`src/rtl/instruction_fetch_pkg.sv`:
```
// Shared constants, state encoding and helpers for the instruction fetch stage.
// Imported by the fetch interface, the instruction memory and the fetch top.
package instruction_fetch_pkg;

  localparam int DATA_WIDTH     = 16;
  localparam int ADDR_WIDTH     = 6;
  localparam int DEPTH          = 1 << ADDR_WIDTH;
  localparam int REG_ADDR_WIDTH = 4;
  localparam int OPCODE_WIDTH   = 4;

  localparam logic [DATA_WIDTH-1:0] NOP_WORD = 16'h0000;

  // Bit positions of the decoded fields inside the instruction word
  localparam int OPCODE_LSB = 12;
  localparam int DR_LSB     = 8;
  localparam int SA_LSB     = 4;
  localparam int SB_LSB     = 0;

  // load_count saturates at DEPTH, which needs one more bit than an address
  localparam logic [ADDR_WIDTH:0] LOAD_COUNT_MAX = {1'b1, {ADDR_WIDTH{1'b0}}};

  typedef enum logic [1:0] {
    LOAD  = 2'd0,
    PRIME = 2'd1,
    RUN   = 2'd2,
    FLUSH = 2'd3
  } fetch_state_t;

  function automatic logic [ADDR_WIDTH:0] sat_inc(input logic [ADDR_WIDTH:0] count);
    return (count == LOAD_COUNT_MAX) ? count : count + 1'b1;
  endfunction

endpackage

```
`src/rtl/instruction_fetch_if.sv`:
```
// Bus between the fetch stage and its neighbours: PC/control inputs, the host
// load port and the instruction register with its decoded fields.
interface instruction_fetch_if;
  import instruction_fetch_pkg::*;

  logic [ADDR_WIDTH-1:0]     instructionAddress;
  logic                      stall;
  logic                      flush;
  logic                      load_start;
  logic                      load_valid;
  logic                      load_ready;
  logic [ADDR_WIDTH-1:0]     load_addr;
  logic [DATA_WIDTH-1:0]     load_data;
  logic                      load_done;
  logic [ADDR_WIDTH:0]       load_count;
  logic                      fetch_run;
  logic [DATA_WIDTH-1:0]     ir;
  logic                      ir_valid;
  logic [OPCODE_WIDTH-1:0]   opcode;
  logic [REG_ADDR_WIDTH-1:0] dr;
  logic [REG_ADDR_WIDTH-1:0] sa;
  logic [REG_ADDR_WIDTH-1:0] sb;

  // master: PC, control and host side; slave: the fetch stage
  modport master (
    output instructionAddress, stall, flush, load_start,
    output load_valid, load_addr, load_data, load_done,
    input  load_ready, load_count, fetch_run,
    input  ir, ir_valid, opcode, dr, sa, sb
  );

  modport slave (
    input  instructionAddress, stall, flush, load_start,
    input  load_valid, load_addr, load_data, load_done,
    output load_ready, load_count, fetch_run,
    output ir, ir_valid, opcode, dr, sa, sb
  );

endinterface

```
`src/rtl/instruction_fetch_instr_mem.sv`:
```
// Single-port instruction RAM: write port used while loading, registered read
// port with enable so a stalled fetch keeps its last word.
module instr_mem
  import instruction_fetch_pkg::*;
(
  input  logic                  clk,
  input  logic                  reset,
  input  logic                  we,
  input  logic [ADDR_WIDTH-1:0] waddr,
  input  logic [DATA_WIDTH-1:0] wdata,
  input  logic                  re,
  input  logic [ADDR_WIDTH-1:0] raddr,
  output logic [DATA_WIDTH-1:0] rdata
);

  logic [DATA_WIDTH-1:0] mem_array [0:DEPTH-1];
  logic [DATA_WIDTH-1:0] rdata_reg;

  // Contents survive reset so a program can be re-run without reloading
  always_ff @(posedge clk) begin
    if (we) begin
      mem_array[waddr] <= wdata;
    end
  end

  always_ff @(posedge clk) begin
    if (!reset) begin
      rdata_reg <= NOP_WORD;
    end else if (re) begin
      rdata_reg <= mem_array[raddr];
    end
  end

  assign rdata = rdata_reg;

endmodule

```
`src/rtl/instruction_fetch.sv`:
```
// Fetch stage: loads the instruction RAM from the host, then fetches the word at
// the PC each cycle into the IR, honouring stalls and inserting NOPs on flush.
module instruction_fetch
  import instruction_fetch_pkg::*;
(
  input  logic               clk,
  input  logic               reset,
  instruction_fetch_if.slave bus
);

  fetch_state_t          state_reg;
  logic [DATA_WIDTH-1:0] ir_reg;
  logic                  ir_valid_reg;
  logic                  load_ready_reg;
  logic                  fetch_run_reg;
  logic [ADDR_WIDTH:0]   load_count_reg;
  logic [DATA_WIDTH-1:0] read_data;
  logic                  mem_we;
  logic                  mem_re;

  assign mem_we = (state_reg == LOAD) && bus.load_valid;

  // A stalled RUN keeps its read word; flush always re-reads from the jump target
  always_comb begin
    mem_re = 1'b0;
    unique case (state_reg)
      LOAD:    mem_re = 1'b0;
      PRIME:   mem_re = 1'b1;
      RUN:     mem_re = bus.flush || !bus.stall;
      FLUSH:   mem_re = !bus.stall;
      default: mem_re = 1'b0;
    endcase
  end

  instr_mem u_instr_mem (
    .clk   (clk),
    .reset (reset),
    .we    (mem_we),
    .waddr (bus.load_addr),
    .wdata (bus.load_data),
    .re    (mem_re),
    .raddr (bus.instructionAddress),
    .rdata (read_data)
  );

  always_ff @(posedge clk) begin
    if (!reset) begin
      state_reg      <= LOAD;
      ir_reg         <= NOP_WORD;
      ir_valid_reg   <= 1'b0;
      load_ready_reg <= 1'b1;
      fetch_run_reg  <= 1'b0;
      load_count_reg <= '0;
    end else begin
      unique case (state_reg)
        LOAD: begin
          if (bus.load_valid) begin
            load_count_reg <= sat_inc(load_count_reg);
          end
          if (bus.load_done) begin
            state_reg      <= PRIME;
            load_ready_reg <= 1'b0;
          end
        end
        PRIME: begin
          state_reg     <= RUN;
          fetch_run_reg <= 1'b1;
        end
        RUN: begin
          if (bus.load_start) begin
            state_reg      <= LOAD;
            ir_reg         <= NOP_WORD;
            ir_valid_reg   <= 1'b0;
            load_ready_reg <= 1'b1;
            fetch_run_reg  <= 1'b0;
            load_count_reg <= '0;
          end else if (bus.flush) begin
            state_reg    <= FLUSH;
            ir_reg       <= NOP_WORD;
            ir_valid_reg <= 1'b0;
          end else if (!bus.stall) begin
            ir_reg       <= read_data;
            ir_valid_reg <= 1'b1;
          end
        end
        FLUSH: begin
          // PC keeps advancing past the target here, so fetch_run stays high
          state_reg <= RUN;
          if (!bus.stall) begin
            ir_reg       <= read_data;
            ir_valid_reg <= 1'b1;
          end
        end
        default: begin
          state_reg <= LOAD;
        end
      endcase
    end
  end

  assign bus.ir         = ir_reg;
  assign bus.ir_valid   = ir_valid_reg;
  assign bus.load_ready = load_ready_reg;
  assign bus.fetch_run  = fetch_run_reg;
  assign bus.load_count = load_count_reg;
  assign bus.opcode     = ir_reg[OPCODE_LSB +: OPCODE_WIDTH];
  assign bus.dr         = ir_reg[DR_LSB +: REG_ADDR_WIDTH];
  assign bus.sa         = ir_reg[SA_LSB +: REG_ADDR_WIDTH];
  assign bus.sb         = ir_reg[SB_LSB +: REG_ADDR_WIDTH];

endmodule

```
`src/flat_wrapper.sv`:
```
// flat-port wrapper written by rule: the top's interface ports become plain ports
module instruction_fetch_flat import instruction_fetch_pkg::*;
  (clk, reset, bus_instructionAddress, bus_stall, bus_flush, bus_load_start, bus_load_valid, bus_load_addr, bus_load_data, bus_load_done, bus_load_ready, bus_load_count, bus_fetch_run, bus_ir, bus_ir_valid, bus_opcode, bus_dr, bus_sa, bus_sb);
  instruction_fetch_if bus_i ();
  input  logic clk;
  input  logic reset;
  input wire logic [$bits(bus_i.instructionAddress)-1:0] bus_instructionAddress;
  input wire logic [$bits(bus_i.stall)-1:0] bus_stall;
  input wire logic [$bits(bus_i.flush)-1:0] bus_flush;
  input wire logic [$bits(bus_i.load_start)-1:0] bus_load_start;
  input wire logic [$bits(bus_i.load_valid)-1:0] bus_load_valid;
  input wire logic [$bits(bus_i.load_addr)-1:0] bus_load_addr;
  input wire logic [$bits(bus_i.load_data)-1:0] bus_load_data;
  input wire logic [$bits(bus_i.load_done)-1:0] bus_load_done;
  output wire logic [$bits(bus_i.load_ready)-1:0] bus_load_ready;
  output wire logic [$bits(bus_i.load_count)-1:0] bus_load_count;
  output wire logic [$bits(bus_i.fetch_run)-1:0] bus_fetch_run;
  output wire logic [$bits(bus_i.ir)-1:0] bus_ir;
  output wire logic [$bits(bus_i.ir_valid)-1:0] bus_ir_valid;
  output wire logic [$bits(bus_i.opcode)-1:0] bus_opcode;
  output wire logic [$bits(bus_i.dr)-1:0] bus_dr;
  output wire logic [$bits(bus_i.sa)-1:0] bus_sa;
  output wire logic [$bits(bus_i.sb)-1:0] bus_sb;
  assign bus_i.instructionAddress = bus_instructionAddress;
  assign bus_i.stall = bus_stall;
  assign bus_i.flush = bus_flush;
  assign bus_i.load_start = bus_load_start;
  assign bus_i.load_valid = bus_load_valid;
  assign bus_i.load_addr = bus_load_addr;
  assign bus_i.load_data = bus_load_data;
  assign bus_i.load_done = bus_load_done;
  assign bus_load_ready = bus_i.load_ready;
  assign bus_load_count = bus_i.load_count;
  assign bus_fetch_run = bus_i.fetch_run;
  assign bus_ir = bus_i.ir;
  assign bus_ir_valid = bus_i.ir_valid;
  assign bus_opcode = bus_i.opcode;
  assign bus_dr = bus_i.dr;
  assign bus_sa = bus_i.sa;
  assign bus_sb = bus_i.sb;
  instruction_fetch u_core (.clk(clk), .reset(reset), .bus(bus_i));
endmodule
```
`config.mk`:
```
export PLATFORM = ihp-sg13g2
export DESIGN_NAME = instruction_fetch_flat
export DESIGN_NICKNAME = d
export VERILOG_FILES = /design/src/rtl/instruction_fetch_pkg.sv /design/src/rtl/instruction_fetch_if.sv /design/src/rtl/instruction_fetch_instr_mem.sv /design/src/rtl/instruction_fetch.sv /design/src/flat_wrapper.sv
export SDC_FILE = /design/constraint.sdc
export NUM_CORES = 1
export LEC_CHECK = 0
export ABC_AREA = 1
export BUFFER_PORTS_ARGS = -buffer_cell sg13g2_buf_1
export CAP_MARGIN = 20
export CORE_AREA = 24 24 518 521
export CTS_CLUSTER_DIAMETER = 60
export DETAILED_ROUTE_END_ITERATION = 6
export DIE_AREA = 0 0 542 545
export PLACE_DENSITY = 0.63
export SLEW_MARGIN = 10
export SYNTH_ARGS = -nofsm -noshare
export SYNTH_HDL_FRONTEND = slang
export SYNTH_SLANG_ARGS = --single-unit
```
`constraint.sdc`:
```
create_clock -name clk -period 3.5 [get_ports clk]
set_input_delay 0.35 -clock clk [delete_from_list [all_inputs] [get_ports clk]]
set_output_delay 0.35 -clock clk [all_outputs]
set_load 0.05 [all_outputs]
```
## After elaboration in Yosys (flattened, before gate mapping)

Memories as Yosys holds them, arrays and structs flattened. A register that Yosys moved wholly into a read port is not among the register bits.
Cells that the tools add are included.

| storage, ports and cells | value |
|---|---|
| output and inout port bits | 42 |
| input bits | 35 |
| memories | 1 |
| bits in writable memories | 1024 |
| flip-flop bits (word level) | 28 |

Memories:

| name | words | bits a word | rd ports | clocked after memory_dff | wr ports | line | RTL |
|---|---|---|---|---|---|---|---|
| u_core.u_instr_mem.mem_array | 64 | 16 | 1 | 1 | 1 | instruction_fetch_instr_mem.sv:16 | `logic [DATA_WIDTH-1:0] mem_array [0:DEPTH-1];` |

| operators by class | value |
|---|---|
| mux-type cells | 24 |
| reductions and logical operators | 13 |
| equal/unequal tests | 9 |
| $add $sub $neg | 1 |

Operator list:

| kind | number |
|---|---|
| two-way mux 16 bit | 3 |
| one-hot mux 16 bit (2 select lines) | 1 |
| two-way mux 7 bit | 3 |
| one-hot mux 7 bit (2 select lines) | 1 |
| two-way mux 1 bit | 8 |
| inequality test 2 bit, second input constant | 4 |
| adder 7 x 1 -> 7 bit, second input constant | 1 |
| == test 7 bit, second input constant | 1 |
| two-way mux 2 bit | 3 |
| one-hot mux 1 bit (2 select lines) | 3 |
| one-hot mux 2 bit (3 select lines) | 1 |
| nonzero test 2 bit | 3 |
| == test 2 bit, second input constant | 2 |
| one-hot mux 1 bit (4 select lines) | 1 |
| AND reduction 2 bit | 2 |
| AND reduction 4 bit | 1 |
| inequality test 3 bit, second input constant | 1 |
| AND reduction 3 bit | 1 |
| == test 2 x 1 -> 1 bit, second input constant | 1 |
| zero test 1 bit | 2 |
| zero test 2 bit | 1 |
| OR reduction 2 bit | 1 |
| logical AND 1 bit | 1 |
| logical OR 1 bit | 1 |

## Logic depth before layout (Yosys ltp)

Gate-level depths: netlist of the first run.

| depth | value |
|---|---|
| depth in word-level cells | 4 |
| gate-level depth with buffers | 15 |
| mapped depth without buffers | 12 |

## By module

A second synthesis of the first run with hierarchy kept.

| second synthesis, totals | value |
|---|---|
| cell total of the unflattened synthesis | 6236 |
| area, all modules | 99897.2 um2 |

Modules (own cells, without submodules):

| module | times used | area an instance (um2) | sequential area each (um2) | cells an instance |
|---|---|---|---|---|
| instr_mem | 1 | 97059.5 | 50948.4 | 6058 |
| instruction_fetch | 1 | 2837.7 | 1371.7 | 178 |

## Worst setup path after synthesis of the first run

OpenSTA, ideal clock, no wires.

| timing | value |
|---|---|
| kind | in2reg |
| start | input bus_instructionAddress[2] |
| end | register u_core.u_instr_mem.rdata_reg[1], in the netlist u_core.u_instr_mem.rdata[1], read port of u_core.u_instr_mem.mem_array |
| cell stages on the path | 13 |
| buffers on the path | 4 |
| setup slack | 2.188 ns |
| arrival | 1.191 ns |
| cells stage by stage | buf_16 > inv_4 > buf_16 > buf_8 > buf_8 > nand2_1 > and2_1 > o21ai_1 > nand3_1 > a21oi_1 > nand2_1 > nor2b_1 > nor2_1 |

RTL lines:

| what | line | RTL |
|---|---|---|
| start: declaration | flat_wrapper.sv:7 | `input wire logic [$bits(bus_i.instructionAddress)-1:0] bus_instructionAddress;` |
| end: declaration | instruction_fetch_instr_mem.sv:17 | `logic [DATA_WIDTH-1:0] rdata_reg;` |

## Worst setup path after layout of the first run

| timing | value |
|---|---|
| start | register u_core.state_reg[0] |
| end | memory u_core.u_instr_mem.mem_array[51][5] |

| between the ends | value |
|---|---|
| word-level cells in the longest chain between the ends | 4 |

RTL lines:

| what | line | RTL |
|---|---|---|
| start: declaration | instruction_fetch.sv:11 | `fetch_state_t state_reg;` |
| start signal: assignment | instruction_fetch.sv:48 | `state_reg <= LOAD;` |
| start signal: assignment | instruction_fetch.sv:61 | `state_reg <= PRIME;` |
| start signal: assignment | instruction_fetch.sv:66 | `state_reg <= RUN;` |
| zero test 2 bit | instruction_fetch.sv:21 | `assign mem_we = (state_reg == LOAD) && bus.load_valid;` |
| logical AND 1 bit | instruction_fetch.sv:21 |  |
| two-way mux 1 bit | instruction_fetch_instr_mem.sv:21 | `if (we) begin` |
| two-way mux 1 bit (not written as such) | instruction_fetch_instr_mem.sv:22 | `mem_array[waddr] <= wdata;` |
| end: declaration | instruction_fetch_instr_mem.sv:16 |  |

Every way passes these cells.

==> impl_metrics.json, run 1 <==
{
  "fmax_ghz": 0.4141,
  "clkSinkCount": 1068,
  "synth_area_sq_mm": 0.1092,
  "hold_viol": 0,
  "grt_antenna_before_repair": 3,
  "grt_pass1_vias": 45420,
  "fin_ws_ns": 1.085,
  "path_class": "flip-flop to flip-flop",
  "nets": 7820,
  "yosys_warnings": 1,
  "fin_tns_setup_ns": 0,
  "syn_avg_cell_area_sq_um": 17.48,
  "io_pins": 77,
  "grt_first_pass_wirelength_um": 331800,
  "avgRoutedWirePerCell_um": 28.41,
  "die_h_um": 545,
  "ir_worst_vdd_v": 0.02708,
  "initial_utilization_pct": 44.98,
  "htreeDepth": 5,
  "drv_slew": 0,
  "final_cell_area_sq_mm": 0.1177,
  "final_cell_mix": "o21ai_1, dfrbpq_1, tiehi",
  "via_count": 45230,
  "tightest_slew_ns": 0.8360,
  "ctsResizeCount": 0,
  "synth_cell_types": 28,
  "wl_um": 223200,
  "cts_root_buffer": "buf_16",
  "core.rowCount": 130,
  "fin_cells": 7856,
  "tapCellCount": 0,
  "cts_hold_buf": 0,
  "drt_iter0_drc": 2522,
  "maxCapViolations": 0,
  "postCtsSetupBuffers": 0,
  "yosys.area.top_type": "dfrbpq_1",
  "syn_to_final_growth_pct": 7.834,
  "slew_headroom_pct": 66.66,
  "cts.path.max_buffers": 4,
  "critical_path_peak_fanout": 8,
  "drc": 0,
  "cp-end-kind": "flip-flop",
  "clk_pin_slew_ns": 0.02,
  "dpl.cell_count": 7585,
  "clk_latency_ns": 0.43,
  "required_ns": 3.79,
  "hold_class": "input pin to flip-flop",
  "drv_fanout": 1,
  "track_usage_pct": 9.529,
  "violations": "max-fanout violations",
  "numCtsBuffers": 198,
  "setup_violations": 0,
  "coreArea_sq_mm": 0.2427,
  "die_w_um": 542,
  "fillers": 14080,
  "syn_inst": 6244,
  "ys_top_cells_by_area": "dfrbpq_1, o21ai_1, nand2_2",
  "final_common_cell": "o21ai_1",
  "grt_max_degree": 17,
  "ant_nets": 0,
  "die_area_sq_mm": 0.2954,
  "outcome": "finished with violations",
  "drtPass1Iterations": 7,
  "rsz0062_at_grt": "false",
  "drive_gt1_share_pct": 16.36,
  "cts_tree": "done",
  "p_leak_uw": 8.444,
  "cp-start-kind": "flip-flop",
  "diodes": 0,
  "overflow": 0,
  "largest_reg_flops": 1024,
  "avgViaCountPerCell": 5.757,
  "io_buffers": 76,
  "p_per_area_mw_per_mm2": 296.9,
  "crit_arrival_ns": 2.70,
  "ys_seq_area_share_pct": 47.92,
  "finalClockSkew_ns": 0.01816,
  "hpwl_um": 171300,
  "min_period_ns": 2.415,
  "finalCritPeriodShare_pct": 68.99,
  "pre_cts_slack_ns": 0.8526,
  "synth_top_area_share_pct": 47.92,
  "gp_congestion": 0.4908,
  "holdWs_ns": 0.1851,
  "dpl_cell_area_sq_mm": 0.1076,
  "synth-seq-cells": 1068
}
## cell type report
cell class / instances / area [sq um] / area share [%]
Tie cell: 1068 / 7751 / 6.584
Inverter: 345 / 1901 / 1.615
Sequential cell: 1068 / 52320 / 44.44
Clock buffer: 219 / 9738 / 8.272
Multi-Input combinational cell: 4184 / 38790 / 32.95
Timing Repair Buffer: 920 / 6875 / 5.840
Clock inverter: 52 / 355.6 / 0.3021
## report_power, final
group          switching, uW  total, uW  internal (uW)
clock                   4220      13200           8980
combinational           1600       2660           1060
sequential               636      19100          18500
total                   6450      35000          28500
## cell families (layout without fill, tap and decap cells)
| family | after synthesis | count (layout) | synth area share (%) |
|---|---|---|---|
| buffers and inverters | 991 | 1536 | 16.54 |
| AND/OR/NAND/NOR | 2620 | 2620 | 22.52 |
| flip-flops | 1068 | 1068 | 47.92 |
| AO/OA/AOI/OAI | 1564 | 1564 | 13.01 |
| other | 1 | 1068 | 0.006648 |
## path summary, 6_finish.rpt
path	startpoint	end	slack, ns	depth (start not counted)
worst min register to register	u_core.bus.ir_valid	u_core.bus.ir_valid	0.28	2
worst max-delay path	u_core.state_reg[0]	u_core.u_instr_mem.mem_array[51][5]	1.09	9
worst max register to register	u_core.state_reg[0]	u_core.u_instr_mem.mem_array[51][5]	1.09	9
worst min-delay path	reset	u_core.bus.load_count[0]	0.19	3
## synthesized netlist by cell type
library cell and n:
nand3b_1 61, nor2_1 177, buf_1 145, nand2_2 964
nand4_1 2, inv_1 338, nor2_2 4, buf_16 202
nand2b_2 1, inv_4 3, nand3_1 530, nor2b_1 17
buf_2 32, o21ai_1 1267, nor3_2 8, tiehi 1
and2_1 7, buf_4 71, a21oi_1 293, and3_1 1
nand2_1 505, nor2b_2 1, buf_8 196, a21o_1 4
dfrbpq_1 1068, nor3_1 53, nand2b_1 289, inv_2 4
## routing by layer
layer	global-route usage (%)	up-vias	wire length (um)
Metal5	0	-	12
Metal2	22.10	20970	112000
Metal1	-	23340	-
Metal3	16.35	918	104700
Metal4	0.1816	2	6468
## critical path, stage by stage, from the launching register on
cell and delay, ns:
dfrbpq_1 0.22, nor2_2 0.10, inv_4 0.04, nor2b_2 0.11, nand2_2 0.14, nor3_2 0.66
nand2_2 0.43, buf_1 0.21, buf_1 0.22, o21ai_1 0.13
## metrics by stage
step,power (uW),util [%]
after CTS,34970,48.50
after global placement,21750,44.35
after floorplan,21190,-
final,34960,48.50
after detailed placement,21830,44.35
after global routing,35900,48.50
Note: power is estimated with default switching activity, not from simulation.
==> run 2, diff against run 1 <==
==> constraint.sdc (replaced) <==
create_clock -name clk -period 2.3 [get_ports clk]
set_input_delay 0.23 -clock clk [delete_from_list [all_inputs] [get_ports clk]]
set_output_delay 0.23 -clock clk [all_outputs]
set_load 0.05 [all_outputs]
==> run 2 against run 1 <==
The flow still finishes with violations (max-fanout violations); non-clock buffer count rose by 136; core utilization rose by 0.88 points; first-iteration DRC count fell by 5.0%; critical endpoint is now u_core.u_instr_mem.mem_array[44][4]; largest cell class unchanged; highest routed layer unchanged.
==> impl_metrics.json, run 2 (synthesis results as in run 1) <==
{
  "outcome": "finished with violations",
  "violations": "max-fanout violations",
  "hold_viol": 0,
  "regToRegSetupSlack_ns": 0.34,
  "clk_latency_ns": 0.47,
  "maxCapViolations": 0,
  "grt_use_metal3_pct": 16.77,
  "grt_max_degree": 17,
  "fmax_ghz": 0.5090,
  "power_switching_uw": 9838,
  "grt_use_metal4_pct": 0.3381,
  "cts.path.max_buffers": 4,
  "p_clk_share_pct": 37.9,
  "drv_slew": 0,
  "final_cell_mix": "o21ai_1, dfrbpq_1, tiehi",
  "ant_nets": 0,
  "finalCritPeriodShare_pct": 85.42,
  "avgViaCountPerCell": 5.739,
  "setup_violations": 0,
  "overflow": 0,
  "p_seq_share_pct": 54.3,
  "wl_metal2_um": 112900,
  "clkSinkCount": 1068,
  "diodes": 0,
  "r2r_start": "u_core.state_reg[0]",
  "holdWs_ns": 0.1841,
  "tapCellCount": 0,
  "drv_fanout": 1,
  "top_usage_layer": "Metal2",
  "die_h_um": 545,
  "p_per_area_mw_per_mm2": 446.3,
  "cts_root_buffer": "buf_16",
  "dpl_cell_area_sq_mm": 0.1095,
  "track_usage_pct": 9.773,
  "drive_gt1_share_pct": 18.70,
  "hold_start": "bus_load_data[13]",
  "htreeDepth": 5,
  "internal_power_uw": 43640,
  "drc": 0,
  "rr_endpoint": "u_core.u_instr_mem.mem_array[44][4]",
  "clk_pin_slew_ns": 0.02,
  "cp-start-kind": "flip-flop",
  "finalClockSkew_ns": 0.07021,
  "critical_path_peak_fanout": 7,
  "wl_um": 228900,
  "slew_headroom_pct": 77.39,
  "avgRoutedWirePerCell_um": 28.69,
  "cp-end-kind": "flip-flop",
  "drtPass1Iterations": 5,
  "crit_arrival_ns": 2.25,
  "use_metal2_pct": 22.51,
  "io_pins": 77,
  "final_common_cell": "o21ai_1",
  "grt_first_pass_wirelength_um": 337800,
  "die_area_sq_mm": 0.2954,
  "die_w_um": 542,
  "coreArea_sq_mm": 0.2427,
  "via_count": 45780,
  "final_cell_area_sq_mm": 0.1199,
  "required_ns": 2.58,
  "worstHoldPathCells": 3,
  "combPwrFrac_pct": 7.8,
  "swShare_pct": 18.39,
  "hold_class": "input pin to flip-flop",
  "wl_metal3_um": 107100,
  "initial_utilization_pct": 44.98,
  "fin_tns_setup_ns": 0,
  "nets": 7954,
  "min_period_ns": 1.965,
  "drt_iter0_drc": 2396,
  "numCtsBuffers": 196,
  "fin_util_pct": 49.38,
  "core.rowCount": 130,
  "grt_antenna_before_repair": 4,
  "routed-wl-metal4_um": 8794,
  "rsz0062_at_grt": "false",
  "io_buffers": 76,
  "tightest_slew_ns": 0.5670,
  "gp_congestion": 0.4914,
  "syn_to_final_growth_pct": 9.780,
  "grt_pass1_vias": 46050,
  "largest_reg_flops": 1024,
  "reg2reg_depth": 10,
  "path_class": "flip-flop to flip-flop",
  "ir_worst_vdd_v": 0.02971,
  "p_leak_uw": 8.333,
  "holdPathEnd": "u_core.u_instr_mem.mem_array[15][13]",
  "cts_tree": "done",
  "hpwl_um": 175500
}
==> run 2: power by group through the flow <==
stage               clock network (uW)  registers, uW  logic (uW)
floorplan                            0          29000        3260
global placement                     0          29200        4010
detailed placement                   0          29200        4100
CTS                              20300          29100        4130
global route                     21100          29200        4700
finish                           20200          29100        4190
==> run 2: worst max-delay path by stage <==
stage	from	to	slack (ns)	cells after the start
4_1_cts	u_core.state_reg[0]	u_core.u_instr_mem.mem_array[32][15]	0.35	11
5_1_grt	u_core.state_reg[0]	u_core.u_instr_mem.mem_array[33][12]	0.02	10
3_5_place_dp	bus_instructionAddress[0]	u_core.u_instr_mem.rdata[4]	0.08	15
2_1_floorplan	u_core.state_reg[1]	u_core.u_instr_mem.mem_array[0][0]	1.11	11
6_report	u_core.state_reg[0]	u_core.u_instr_mem.mem_array[44][4]	0.34	10
3_3_place_gp	bus_instructionAddress[0]	u_core.u_instr_mem.rdata[4]	0.09	15
==> run 2: layer usage <==
metal | up-vias | part of all wire (%)
Metal3 | 1027 | 47
Metal2 | 21130 | 49
Metal4 | 12 | 3.8
Metal1 | 23610 | -
Metal5 | - | 0.063
==> run 2: layout make-up <==
type | instances | area (sq um)
clock buffers | 225 | 9901
clock inverters | 32 | 217.7
fillers | 14070 | 122900
inverters | 345 | 1901
multi-input cells | 4184 | 38790
flip-flops and latches | 1068 | 52320
tie cells | 1068 | 7751
repair buffers | 1056 | 8974
==> run 2: stage by stage <==
step	setup slack (ns)	total power (uW)	instances
global route	0.01922	55010	7978
finish	0.3353	53490	7978
detailed placement	0.08204	33340	7703
global placement	0.09034	33210	7703
CTS	0.3536	53490	7964
floorplan	1.106	32240	7311
==> run 2: worst max-delay path: stages, from the launching register on <==
cell      delay (ns)
dfrbpq_1        0.23
nor2_2          0.12
inv_4           0.04
nor2b_2         0.10
nand2b_2        0.14
nor3_2          0.13
buf_2           0.29
nand2_2         0.25
buf_1           0.18
buf_1           0.16
o21ai_1         0.13
==> run 2: timing repair <==
item | CTS | global route
setup endpoints to repair | 0 | 7
setup buffers | 0 | 6
hold endpoints to repair | 8 | 15
resized for setup | 0 | 1
hold buffers | 4 | 8
==> run 3, diff against run 2 <==
--- a/config.mk
+++ b/config.mk
@@ -8,11 +8,13 @@
 export ABC_AREA = 1
 export BUFFER_PORTS_ARGS = -buffer_cell sg13g2_buf_1
 export CAP_MARGIN = 20
-export CORE_AREA = 24 24 518 521
+export CELL_PAD_IN_SITES_DETAIL_PLACEMENT = 0
+export CELL_PAD_IN_SITES_GLOBAL_PLACEMENT = 2
+export CORE_AREA = 24 24 524 527
 export CTS_CLUSTER_DIAMETER = 60
 export DETAILED_ROUTE_END_ITERATION = 6
-export DIE_AREA = 0 0 542 545
-export PLACE_DENSITY = 0.63
+export DIE_AREA = 0 0 548 551
+export PLACE_DENSITY = 0.83
 export SLEW_MARGIN = 10
 export SYNTH_ARGS = -nofsm -noshare
 export SYNTH_HDL_FRONTEND = slang
==> run 3 against run 2 <==
Clock skew down 0.056 ns; global-route usage up 0.18 points; critical path type unchanged; sequential power about the same; the run still ends with max-fanout violations unresolved; first-iteration DRC count down 3.8%; non-clock buffer count down 4; wire length up 4.3%; power up 0.74%; largest power group unchanged; critical path depth unchanged; clock power up 2%; fmax up 1.7%; sequential share of layout area down 0.11 points; final area up 0.26%; largest cell class unchanged.
==> impl_metrics.json, run 3 (synthesis results as in run 1) <==
{
  "wl_um": 238600,
  "drv_slew": 0,
  "violations": "max-fanout violations",
  "tightest_slew_ns": 0.7544,
  "final_cell_mix": "o21ai_1, dfrbpq_1, tiehi",
  "ant_nets": 0,
  "core.rowCount": 132,
  "grt_antenna_before_repair": 5,
  "drv_fanout": 4,
  "nets": 7958,
  "r2r_start": "u_core.state_reg[0]",
  "avgRoutedWirePerCell_um": 29.75,
  "outcome": "finished with violations",
  "initial_utilization_pct": 43.79,
  "ctsResizeCount": 0,
  "track_usage_pct": 9.957,
  "min_period_ns": 1.932,
  "htreeDepth": 5,
  "drc": 0,
  "path_class": "flip-flop to flip-flop",
  "grt_first_pass_wirelength_um": 347400,
  "reg2reg_depth": 10,
  "finalClockSkew_ns": 0.01443,
  "io_pins": 77,
  "hold_class": "input pin to flip-flop",
  "drive_gt1_share_pct": 18.30,
  "grt_max_degree": 17,
  "holdWs_ns": 0.1236,
  "clkSinkCount": 1068,
  "critical_path_peak_fanout": 8,
  "drt_iter0_drc": 2305,
  "cts.path.max_buffers": 4,
  "fin_tns_setup_ns": 0,
  "gp_congestion": 0.4876,
  "pre_cts_slack_ns": 0.08301,
  "slew_headroom_pct": 69.91,
  "die_w_um": 548,
  "largest_reg_flops": 1024,
  "io_buffers": 76,
  "grt_pass1_vias": 45630,
  "rsz0062_at_grt": "false",
  "worstHoldPathCells": 3,
  "hpwl_um": 181800,
  "final_cell_area_sq_mm": 0.1202,
  "setup_violations": 0,
  "ir_worst_vdd_v": 0.03771,
  "fmax_ghz": 0.5175,
  "die_area_sq_mm": 0.3019,
  "overflow": 0,
  "clk_pin_slew_ns": 0.02,
  "cts_tree": "done",
  "holdPathEnd": "u_core.u_instr_mem.mem_array[10][8]",
  "final_common_cell": "o21ai_1",
  "cp-start-kind": "flip-flop",
  "numCtsBuffers": 204,
  "fin_ws_ns": 0.3677,
  "clk_latency_ns": 0.43,
  "cts_root_buffer": "buf_16",
  "regToRegSetupSlack_ns": 0.37,
  "hold_viol": 0,
  "crit_arrival_ns": 2.21,
  "maxCapViolations": 0,
  "die_h_um": 551,
  "hold_start": "bus_load_data[8]",
  "p_leak_uw": 8.717,
  "coreArea_sq_mm": 0.2493,
  "cp-end-kind": "flip-flop",
  "p_per_area_mw_per_mm2": 448.4,
  "required_ns": 2.58,
  "fillers": 14670,
  "via_count": 45780,
  "tapCellCount": 0,
  "syn_to_final_growth_pct": 10.07,
  "avgViaCountPerCell": 5.706,
  "drtPass1Iterations": 4,
  "rr_endpoint": "u_core.u_instr_mem.mem_array[38][11]",
  "dpl_cell_area_sq_mm": 0.1095,
  "finalCritPeriodShare_pct": 84.01
}
run 3: cell types whose count changed in the layout (fill, tap and decap cells not counted):
| cell | delta |
|---|---|
| buf_4 | -1 |
| inv_1 | +14 |
| buf_1 | +43 |
| inv_2 | +10 |
| antennanp | +20 |
| buf_8 | -1 |
| dlygate4sd3_1 | -5 |
| inv_4 | +4 |
| buf_16 | +5 |
| buf_2 | -45 |
run 3: worst max-delay path by stage:
stage | startpoint | cells after the start | endpoint
finish | u_core.state_reg[0] | 10 | u_core.u_instr_mem.mem_array[38][11]
global route | u_core.state_reg[0] | 10 | u_core.u_instr_mem.mem_array[38][14]
CTS | u_core.state_reg[0] | 10 | u_core.u_instr_mem.mem_array[38][11]
detailed placement | bus_instructionAddress[0] | 14 | u_core.u_instr_mem.rdata[15]
global placement | bus_instructionAddress[0] | 14 | u_core.u_instr_mem.rdata[15]
floorplan | u_core.state_reg[1] | 11 | u_core.u_instr_mem.mem_array[0][0]
run 3: report_power, final:
part           total, uW  internal [uW]  switching [uW]
Combinational       4240           1730            2510
Sequential         29000          28100             950
Clock              20600          14000            6560
run 3: final cells by class:
class                           count  area, sq um  area share [%]
Tie cell                         1068         7751           6.450
Clock inverter                     60        410.1          0.3412
Clock buffer                      225         9988           8.312
Inverter                          345         1901           1.582
Multi-Input combinational cell   4184        38790           32.28
Timing Repair Buffer             1052         8898           7.405
Sequential cell                  1068        52320           43.54
Antenna cell                       20        108.9         0.09060
run 3: layer usage:
metal   up-vias  GRT usage (%)  wire, um
Metal5        -              0        27
Metal4        3         0.1049      6697
Metal3      792          16.85    110500
Metal2    21290          23.47    121400
Metal1    23690              -         -
run 3: critical path, cell delays in order, from the launching register on:
cell and delay, ns:
dfrbpq_1 0.22, nor2_2 0.10, inv_4 0.04, nor2b_2 0.10, nand2b_2 0.14, nor3_2 0.09
buf_2 0.32, nand2_2 0.29, buf_1 0.13, buf_1 0.18, o21ai_1 0.14
run 3: repair_timing:
action,in CTS,in global routing
setup endpoints to repair,0,0
setup buffers,0,0
hold buffers,7,0
endpoints found under the hold margin,13,0
run 3: through the flow:
stage | cells | total power, uW | util [%]
after floorplan | 7311 | 32240 | -
after global placement | 7709 | 33320 | 43.93
after detailed placement | 7710 | 33420 | 43.94
after CTS | 8002 | 53980 | 48.15
after global routing | 8013 | 55470 | 48.18
final | 8022 | 53880 | 48.20
